## src/rtl/cpu_pkg.sv

```systemverilog
// rtl/cpu_pkg.sv - shared CPU sequencing types and constants
package cpu_pkg;

    typedef enum logic [2:0] {
        ST_IDLE  = 3'd0,
        ST_LOAD  = 3'd1,
        ST_RUN   = 3'd2,
        ST_DRAIN = 3'd3,
        ST_RESP  = 3'd4
    } seq_state_e;

    localparam logic [3:0]  OPC_STA     = 4'b0001;
    localparam logic [15:0] INSTR_EMPTY = 16'hFFFF;

    localparam int DEF_PROG_STRIDE = 100;
    localparam int DEF_NUM_PROGS   = 10;
    localparam int DEF_TIMEOUT     = 200;

endpackage

```

## src/rtl/prog_sequencer.sv

```systemverilog
// rtl/prog_sequencer.sv - runs one canned CPU program per command, returns its result
module prog_sequencer
    import cpu_pkg::*;
#(
    parameter int PC_W        = 16,
    parameter int PROG_STRIDE = DEF_PROG_STRIDE,
    parameter int NUM_PROGS   = DEF_NUM_PROGS,
    parameter int TIMEOUT     = DEF_TIMEOUT
) (
    input  logic            clk,
    input  logic            reset,
    input  logic            cmd_valid,
    output logic            cmd_ready,
    input  logic [3:0]      cmd_sel,
    input  logic [15:0]     fetch_instr,
    input  logic            result_we,
    input  logic [15:0]     result_in,
    output logic            pc_load,
    output logic [PC_W-1:0] pc_load_val,
    output logic            cpu_run,
    output logic            rsp_valid,
    input  logic            rsp_ready,
    output logic [15:0]     rsp_data,
    output logic            rsp_err,
    output logic [7:0]      rsp_cycles
);

    localparam int CNT_W = 16;

    seq_state_e       r_state;
    seq_state_e       w_state_next;
    logic [CNT_W-1:0] r_cnt;
    logic [CNT_W-1:0] w_cnt_inc;
    logic [PC_W-1:0]  r_pc_load_val;
    logic [15:0]      r_rsp_data;
    logic             r_rsp_err;
    logic [7:0]       r_rsp_cycles;

    logic             w_sel_ok;
    logic             w_load_base;
    logic             w_finish;
    logic             w_fin_err;
    logic [15:0]      w_fin_data;
    logic [7:0]       w_fin_cycles;

    assign w_sel_ok  = (cmd_sel != 4'd0) && ({28'd0, cmd_sel} <= 32'(NUM_PROGS));
    assign w_cnt_inc = r_cnt + 16'd1;

    always_ff @(posedge clk) begin
        if (!reset) begin
            r_state <= ST_IDLE;
        end else begin
            r_state <= w_state_next;
        end
    end

    // Completion priority: write-back, then unprogrammed fetch, then timeout, then STA detect.
    always_comb begin
        w_state_next = r_state;
        w_load_base  = 1'b0;
        w_finish     = 1'b0;
        w_fin_err    = 1'b0;
        w_fin_data   = 16'd0;
        w_fin_cycles = 8'd0;
        case (r_state)
            ST_IDLE: begin
                if (cmd_valid) begin
                    if (w_sel_ok) begin
                        w_load_base  = 1'b1;
                        w_state_next = ST_LOAD;
                    end else begin
                        w_finish     = 1'b1;
                        w_fin_err    = 1'b1;
                        w_state_next = ST_RESP;
                    end
                end
            end
            ST_LOAD: w_state_next = ST_RUN;
            ST_RUN, ST_DRAIN: begin
                w_fin_cycles = (w_cnt_inc > 16'd255) ? 8'hFF : w_cnt_inc[7:0];
                if (result_we) begin
                    w_finish     = 1'b1;
                    w_fin_data   = result_in;
                    w_state_next = ST_RESP;
                end else if ((r_state == ST_RUN) && (fetch_instr == INSTR_EMPTY)) begin
                    w_finish     = 1'b1;
                    w_fin_err    = 1'b1;
                    w_state_next = ST_RESP;
                end else if (w_cnt_inc >= CNT_W'(TIMEOUT)) begin
                    w_finish     = 1'b1;
                    w_fin_err    = 1'b1;
                    w_state_next = ST_RESP;
                end else if ((r_state == ST_RUN) && (fetch_instr[15:12] == OPC_STA)) begin
                    w_state_next = ST_DRAIN;
                end
            end
            ST_RESP: begin
                if (rsp_ready) begin
                    w_state_next = ST_IDLE;
                end
            end
            default: w_state_next = ST_IDLE;
        endcase
    end

    always_ff @(posedge clk) begin
        if (!reset) begin
            r_cnt         <= '0;
            r_pc_load_val <= '0;
            r_rsp_data    <= 16'd0;
            r_rsp_err     <= 1'b0;
            r_rsp_cycles  <= 8'd0;
        end else begin
            if (w_load_base) begin
                r_pc_load_val <= PC_W'({28'd0, cmd_sel} * 32'(PROG_STRIDE));
            end
            if (r_state == ST_LOAD) begin
                r_cnt <= '0;
            end else if ((r_state == ST_RUN) || (r_state == ST_DRAIN)) begin
                r_cnt <= w_cnt_inc;
            end
            if (w_finish) begin
                r_rsp_data   <= w_fin_data;
                r_rsp_err    <= w_fin_err;
                r_rsp_cycles <= w_fin_cycles;
            end
        end
    end

    // cmd_ready is gated by reset so it stays low for the whole reset window.
    assign cmd_ready   = reset && (r_state == ST_IDLE);
    assign pc_load     = (r_state == ST_LOAD);
    assign pc_load_val = r_pc_load_val;
    assign cpu_run     = (r_state == ST_RUN) || (r_state == ST_DRAIN);
    assign rsp_valid   = (r_state == ST_RESP);
    assign rsp_data    = r_rsp_data;
    assign rsp_err     = r_rsp_err;
    assign rsp_cycles  = r_rsp_cycles;

endmodule

```

## config.mk

```make
export PLATFORM = ihp-sg13g2
export DESIGN_NAME = prog_sequencer
export DESIGN_NICKNAME = d
export VERILOG_FILES = /design/src/rtl/cpu_pkg.sv /design/src/rtl/prog_sequencer.sv
export SDC_FILE = /design/constraint.sdc
export NUM_CORES = 1
export LEC_CHECK = 0
export ABC_CLOCK_PERIOD_IN_PS = 1700
export BUFFER_PORTS_ARGS = -buffer_cell sg13g2_buf_1
export CAP_MARGIN = 20
export CORE_MARGIN = 24
export CORE_UTILIZATION = 50
export DETAILED_ROUTE_END_ITERATION = 6
export HOLD_SLACK_MARGIN = 0.03
export PLACE_DENSITY = 0.77
export SYNTH_ARGS = -nofsm -noshare
export SYNTH_HDL_FRONTEND = slang
export SYNTH_SLANG_ARGS = --single-unit
export TNS_END_PERCENT = 5
```

## constraint.sdc

```tcl
create_clock -name clk -period 1.7 [get_ports clk]
set_input_delay 0.255 -clock clk [delete_from_list [all_inputs] [get_ports clk]]
set_output_delay 0.255 -clock clk [all_outputs]
set_load 0.03 [all_outputs]
```

; After elaboration in Yosys (flattened, before gate mapping)
; Cells that the tools add are included.
[op_classes]
n_mul = 1
eq_ne = 9
muxes = 23
magnitude_cmp = 3
n_addsub = 1
n_bitwise = 1
reduce_logical = 10
[op_table]
columns = operator, n
row1 = 16-bit two-way mux, 2
row2 = 3-bit two-way mux, 7
row3 = "16-bit by 1-bit adder with 16-bit output, second input constant", 1
row4 = "16-bit == test, second input constant", 1
row5 = "16-bit by 8-bit greater-or-equal comparator with 1-bit output, second input constant", 1
row6 = "16-bit by 8-bit greater-than comparator with 1-bit output, second input constant", 1
row7 = 8-bit two-way mux, 2
row8 = 3-bit case mux with 4 select lines, 1
row9 = "4-bit by 5-bit multiplier with 9-bit output, second input constant", 1
row10 = 1-bit two-way mux, 9
row11 = "3-bit by 2-bit == test with 1-bit output, second input constant", 2
row12 = "5-bit inequality test, second input constant", 1
row13 = "4-bit by 1-bit == test with 1-bit output, second input constant", 1
row14 = "4-bit <= comparator, second input constant", 1
row15 = 1-bit logical AND, 4
row16 = 1-bit case mux with 2 select lines, 2
row17 = 4-bit nonzero test, 1
row18 = 2-bit OR reduction, 2
row19 = "3-bit by 1-bit == test with 1-bit output, second input constant", 1
row20 = "3-bit == test, second input constant", 1
row21 = 3-bit logical NOT, 1
row22 = 3-bit AND reduction, 1
row23 = "2-bit by 1-bit inequality test with 1-bit output, second input constant", 1
row24 = "2-bit inequality test, second input constant", 1
row25 = other kinds (2), 2
[word_totals]
output_inout_bits = 45
word_cells = 54
regBits = 53
inputBits = 41

; Longest topological paths before layout
; Gate-level depths: netlist of the first run.
[depth]
ltp_word = 7
mapped_depth = 9
ltp_nobuf = 7

; Worst setup path after synthesis of the first run
; OpenSTA, ideal clock, no wires.
[synth_path]
path_kind = register to register
start = register r_cnt[3]
end = register r_rsp_data[0], in the netlist rsp_data[0]
setup_ps = 117
required_ps = 1583
t_arrival_ps = 1334
slack_ps = 248
synth_period_minus_slack_ps = 1452
path_stages_with_launch = 8
n_path_buf = 1
cell_sequence = dfrbpq_1 -> nand3_1 -> nor2_1 -> or3_1 -> nand4_1 -> a21oi_2 -> buf_8 -> a21o_1
[synth_between]
elab_chain_cells = 6
[synth_rtl]
columns = element, line_no
row1 = start: declaration, prog_sequencer.sv:32  ; logic [CNT_W-1:0] r_cnt;
row2 = start signal: assignment, prog_sequencer.sv:120  ; r_cnt <= w_cnt_inc;
row3 = 16-bit by 1-bit adder with 16-bit output, prog_sequencer.sv:47  ; assign w_cnt_inc = r_cnt + 16'd1;
row4 = 16-bit by 8-bit greater-or-equal comparator with 1-bit output, prog_sequencer.sv:89  ; end else if (w_cnt_inc >= CNT_W'(TIMEOUT)) begin
row5 = 1-bit two-way mux, prog_sequencer.sv:89
row6 = 1-bit two-way mux, prog_sequencer.sv:85  ; end else if ((r_state == ST_RUN) && (fetch_instr == INSTR_EMPTY)) begin
row7 = 1-bit two-way mux, prog_sequencer.sv:81  ; if (result_we) begin
row8 = 1-bit case mux with 2 select lines, prog_sequencer.sv:65  ; case (r_state)
row9 = end signal: assignment, prog_sequencer.sv:123  ; r_rsp_data <= w_fin_data;
row10 = end: declaration, prog_sequencer.sv:35  ; logic [15:0] r_rsp_data;
; Every way passes these cells.
; A chain may end at the register's enable or synchronous reset.

; Worst setup path in the final report of the first run
[layout_path]
start = register r_cnt[0]
end = register r_rsp_data[4], in the netlist rsp_data[4]
; Same word-level chain as after synthesis.

==> out/qor.yml, run 1 <==
status: "complete, no violations"
grt_pass1_vias: 2501
cp_cell_sequence: "nand3_1 > nor3_2 > mux2_2 > nand4_1 > a21oi_2 > buf_1 > a21o_1"
clock_latency_ns: 0.23
crit_buf_inv: 1
critical-path-max-stage-delay_ns: 0.27
intPower_uw: 2002
ir_drop_mv: 2.800
synth-xor-area-share: 0.06241
drt-pass1-iter-count: 4
slew_violations: 0
grt-ovfl-total: 0
drive_gt1_frac: 0.02876
switching_power_uw: 435.0
leakage_uw: 0.2554
rsz0062_at_grt: "no"
ant_nets: 0
clock_skew_ns: 0.004570
drc_errors: 0
synth_mux_area_frac: 0.03227
synth_area_leaders: "dfrbpq_1 51%, and2_1 5.7%, a21o_1 5.2%"
grt_first_pass_wirelength_mm: 15.68
syn_inst: 305
antenna_found_initial: 0
post-place-cells: 440
swShare: 0.1785
grt_most_used_layer: "Metal2"
max_freq_ghz: 0.6543
post-synth-top-count-cell: "dfrbpq_1"
dominantRegCellSynth: "dfrbpq_1"
worstMarginPinSlew_ns: 0.3213
synth_top_cell_by_area: "dfrbpq_1"
drt-initial-drc-count: 158
root_buffer: "buf_4"
gp_congestion: 0.5899
cp.required_ns: 1.81
path_clk_slew_ns: 0.05
synth_comb_area_leader: "simple AND/OR/NAND/NOR gates"
avgSynthCellArea_um2: 16.78
die_h_um: 149.2
cts_buffers: 9
io_buffers: 78
wire_per_inst_um: 22.27
vias_per_cell: 5.190
io_pins: 86
grtUsageTotal: 0.06294
fin_tns_setup_ns: 0
grt_use_metal2: 0.1490
maxCapViolations: 0
post-route-util: 0.6251
die_area_um2: 22250
crit_path_top_delay_cell: "dfrbpq_1"
detailroute.via_count: 2346
htreeDepth: 3
combinationalPowerShare: 0.096
dp_hpwl_mm: 8.281
finalNonFillerCells: 452
fin_nets: 492
criticalPathCategory: "flip-flop to flip-flop"
p_seq_frac: 0.714
syn_to_final_growth_pct: 21.03
path_max_fanout: 8
nWellTaps: 0
yosys_warnings: 1
period_needed_ns: 1.528
initial_core_util: 0.5165
period_share: 0.8990
hp-class: "input port to flip-flop"
power.clock.fraction: 0.190
max_slew_margin: 0.8719
core_um2: 9907
cp_top_family: "simple AND/OR/NAND/NOR gates"
synth_seq_area_share: 0.5074
setup_viol: 0
power_density_nw_per_um2: 393.7
synth_top_area_share: 0.5074
grtUsagemetal4: 0.0008380
synth-seq-cells: 53
cts.sinks: 53
ys_types: 31
diodes: 0
grt_start_max_net_pins: 9
cp_data_arrival_time_ns: 1.64
fillers: 528
die_x_um: 149.2
totalWireLength_mm: 10.07
drv_fanout: 0
crit_path_end_kind: "flip-flop"
synth-compound-area-share: 0.1188
cts_hold_buffers: 0
cts_setup_buffers: 0
yosys.area_share.simple: 0.2277
cts_resized: 0
std_cell_rows: 26
synthesis.area_um2: 5117
synth_commonest_cells: "53 x dfrbpq_1, 32 x and2_1, 28 x nor2_1, 22 x a21oi_1, 21 x a21o_1"
crit_path_start_kind: "flip-flop"
finalHoldViolCount: 0
cts_buffer_depth: 2
use_metal3: 0.1064
cts_tree: "built"
==> per-layer routing <==
layer   wire length (um)  part of all wire
Metal2              4916              0.49
Metal4               171             0.017
Metal3              4981              0.49
Metal5                 0                 0
==> flip-flops by register name, summed over array words and instances (netlist names) <==
signal and cells:
pc_load_val 9, rsp_err 1, r_cnt 16, rsp_data 16
r_state 3, rsp_cycles 8
==> layout by cell type (no fill, tap or decap), types with 7 or more instances in the layout <==
cell and n:
nor2_1 28, tiehi 53, dfrbpq_1 53, a21oi_1 22, mux2_1 8, tielo 7, buf_4 9, xnor2_1 9
buf_1 99, o21ai_1 14, xor2_1 13, and2_1 32, nand2_1 19, a21o_1 21, inv_1 10, nand3_1 15
==> path summary, 6_finish.rpt <==
check / from / to / slack [ns] / cells after the start
worst max-delay path: r_cnt[0] / rsp_data[4] / 0.17 / 7
worst min-delay path: cmd_valid / rsp_err / 0.24 / 3
worst max register to register: r_cnt[0] / rsp_data[4] / 0.17 / 7
worst min register to register: pc_load_val[10] / pc_load_val[10] / 0.28 / 2
==> tightest hold or removal path, delay by kind of cell <==
kind,cells,cell delay [ns]
AOI/OAI and AO/OA,1,0.05
buffers and inverters,1,0.08
and+or+nand+nor,1,0.05
==> logic make-up after synthesis <==
kind of cell | Yosys count
flops | 53
compound gates | 58
other cells | 2
buf+inv | 29
mux | 9
xor+xnor | 22
simple gates | 132
==> power groups by stage <==
stage	clock (uW)	combinational, uW	sequential (uW)
after floorplan	0	144	1790
after global placement	0	229	1760
after detailed placement	0	233	1760
after CTS	480	234	1740
after global routing	523	264	1740
final	463	235	1740
==> area by class of cell <==
class | instances | area (um2) | area share
Inverter | 7 | 38.10 | 0.006153
Timing Repair Buffer | 99 | 718.5 | 0.1160
Clock inverter | 3 | 16.33 | 0.002637
Sequential cell | 53 | 2596 | 0.4193
Clock buffer | 9 | 130.6 | 0.02110
Tie cell | 60 | 435.5 | 0.07032
Multi-Input combinational cell | 221 | 2257 | 0.3645
==> through the flow <==
step / setup WS (ns) / hold WS, ns / cell area [um2] / power (uW)
floorplan: 0.2483 / 0.3199 / 5538 / 1930
global placement: 0.2558 / 0.2656 / 6046 / 1993
detailed placement: 0.1972 / 0.2681 / 6046 / 1998
CTS: 0.1734 / 0.2307 / 6193 / 2454
global route: 0.04331 / 0.2225 / 6193 / 2526
finish: 0.1717 / 0.2378 / 6193 / 2438
Power figures use the tool's default switching activity.
==> run 2, diff against run 1 <==
ABC_CLOCK_PERIOD_IN_PS = 1740   (was 1700)
CAP_MARGIN = unset   (was 20)
CELL_PAD_IN_SITES_DETAIL_PLACEMENT = 0   (was unset)
CELL_PAD_IN_SITES_GLOBAL_PLACEMENT = 2   (was unset)
CORE_UTILIZATION = 34   (was 50)
PLACE_DENSITY = unset   (was 0.77)
PLACE_DENSITY_LB_ADDON = 0.1   (was unset)
clock period = 1.74 ns   (was 1.7 ns; I/O delays follow)
==> out/qor.yml, run 2 (same netlist as run 1, synthesis figures left out) <==
finalNonFillerCells: 454
reg2reg_to: "rsp_data[12]"
wl_metal3_mm: 5.513
drv_fanout: 0
gp_congestion: 0.5733
grt_pass1_vias: 2674
core_um2: 14340
final_cell_mix: "101 x buf_1, 53 x dfrbpq_1, 53 x tiehi, 32 x and2_1, 28 x nor2_1"
ant_nets: 0
cp_data_arrival_time_ns: 1.70
crit_path_end_kind: "flip-flop"
period_share: 0.9080
die_area_um2: 29130
slew_violations: 0
detailroute.via_count: 2322
clock_latency_ns: 0.24
vias_per_cell: 5.115
grtUsageTotal: 0.04990
status: "complete, no violations"
nWellTaps: 0
post-place-cells: 442
cts_buffer_depth: 2
rr_worst_depth: 7
rsz0062_at_grt: "no"
die_x_um: 170.7
std_cell_rows: 31
cts_resized: 0
drc_errors: 0
r2r_slack_ns: 0.16
grt_first_pass_wirelength_mm: 16.36
crit_path_start_kind: "flip-flop"
startpoint: "r_cnt[0]"
power_density_nw_per_um2: 386.4
io_buffers: 78
cp.required_ns: 1.86
io_pins: 86
wl_metal4_um: 33
drt-initial-drc-count: 83
hp-class: "input port to flip-flop"
path_clk_slew_ns: 0.05
antenna_found_initial: 0
metal2_length_mm: 4.914
clock_skew_ns: 0.006577
fin_tns_setup_ns: 0
root_buffer: "buf_4"
layout_commonest_cell: "buf_1"
cts_setup_buffers: 0
finalHoldViolCount: 0
initial_core_util: 0.3567
grt-ovfl-total: 0
fin_nets: 494
diodes: 0
drive_gt1_frac: 0.02863
max_slew_margin: 0.8669
grt_start_max_net_pins: 9
drt-pass1-iter-count: 4
totalWireLength_mm: 10.46
syn_to_final_growth_pct: 21.31
timing.rr.start: "r_cnt[0]"
dp_hpwl_mm: 8.586
maxCapViolations: 0
crit_path_top_delay_cell: "dfrbpq_1"
cts_hold_buffers: 0
cts.sinks: 53
wire_per_inst_um: 23.04
criticalPathCategory: "flip-flop to flip-flop"
cp_cell_sequence: "nand3_1 > nor3_2 > mux2_2 > nand4_1 > a21oi_2 > buf_1 > a21o_1"
critical-path-max-stage-delay_ns: 0.27
period_needed_ns: 1.580
cts_buffers: 9
max_freq_ghz: 0.6330
leakage_uw: 0.5203
htreeDepth: 3
setup_viol: 0
setup.worst_path.end: "rsp_data[12]"
ir_drop_mv: 4.407
worstMarginPinSlew_ns: 0.3336
cts_tree: "built"
die_h_um: 170.7
path_max_fanout: 8
## run 2: cell count changes in the layout (fill, tap and decap cells not counted), sizes merged
cell	previous run	this run
buf	108	110
## run 2: critical path: cells and delay by family, from the launching register on
kind	cells	cell delay (ns)
AO/OA/AOI/OAI	2	0.29
multiplexers	1	0.15
buffers and inverters	1	0.19
flip-flops	1	0.27
AND/OR/NAND/NOR	3	0.56
## run 2: final cells by class
| cell class | count | area, um2 |
|---|---|---|
| Timing Repair Buffer | 101 | 733.0 |
| Fill cell | 928 | 8136 |
| Sequential cell | 53 | 2596 |
| Inverter | 7 | 38.10 |
| Tie cell | 60 | 435.5 |
| Clock buffer | 9 | 130.6 |
| Multi-Input combinational cell | 221 | 2257 |
| Clock inverter | 3 | 16.33 |
## run 2: per-stage QoR
step / setup slack [ns] / total power, uW / hold slack [ns] / cell area, um2 / util
2_1_floorplan: 0.2883 / 1885 / 0.3199 / 5538 / -
3_3_place_gp: 0.2489 / 1956 / 0.2657 / 6060 / 0.4225
3_5_place_dp: 0.1565 / 1958 / 0.2706 / 6060 / 0.4225
4_1_cts: 0.1304 / 2424 / 0.2309 / 6207 / 0.4328
5_1_grt: 0.009400 / 2498 / 0.2150 / 6207 / 0.4328
6_report: 0.1601 / 2398 / 0.2397 / 6207 / 0.4328
## run 2: where the power goes
group	internal [uW]	switching, uW
clock	196	271
combinational	74.8	157
sequential	1690	13.0
total	1960	441
## run 2: worst min path at each step
stage	start	endpoint	slack, ns	cells past startpoint
CTS	result_in[0]	rsp_data[0]	0.23	3
finish	cmd_valid	rsp_err	0.24	3
floorplan	r_cnt[10]	r_cnt[10]	0.32	2
global route	result_in[0]	rsp_data[0]	0.22	3
global placement	pc_load_val[10]	pc_load_val[10]	0.27	2
detailed placement	pc_load_val[10]	pc_load_val[10]	0.27	2
## run 2: routing by layer
layer   GRT usage  share of wire
Metal4          0         0.0032
Metal5          0              0
Metal2     0.1060           0.47
Metal3    0.09419           0.53
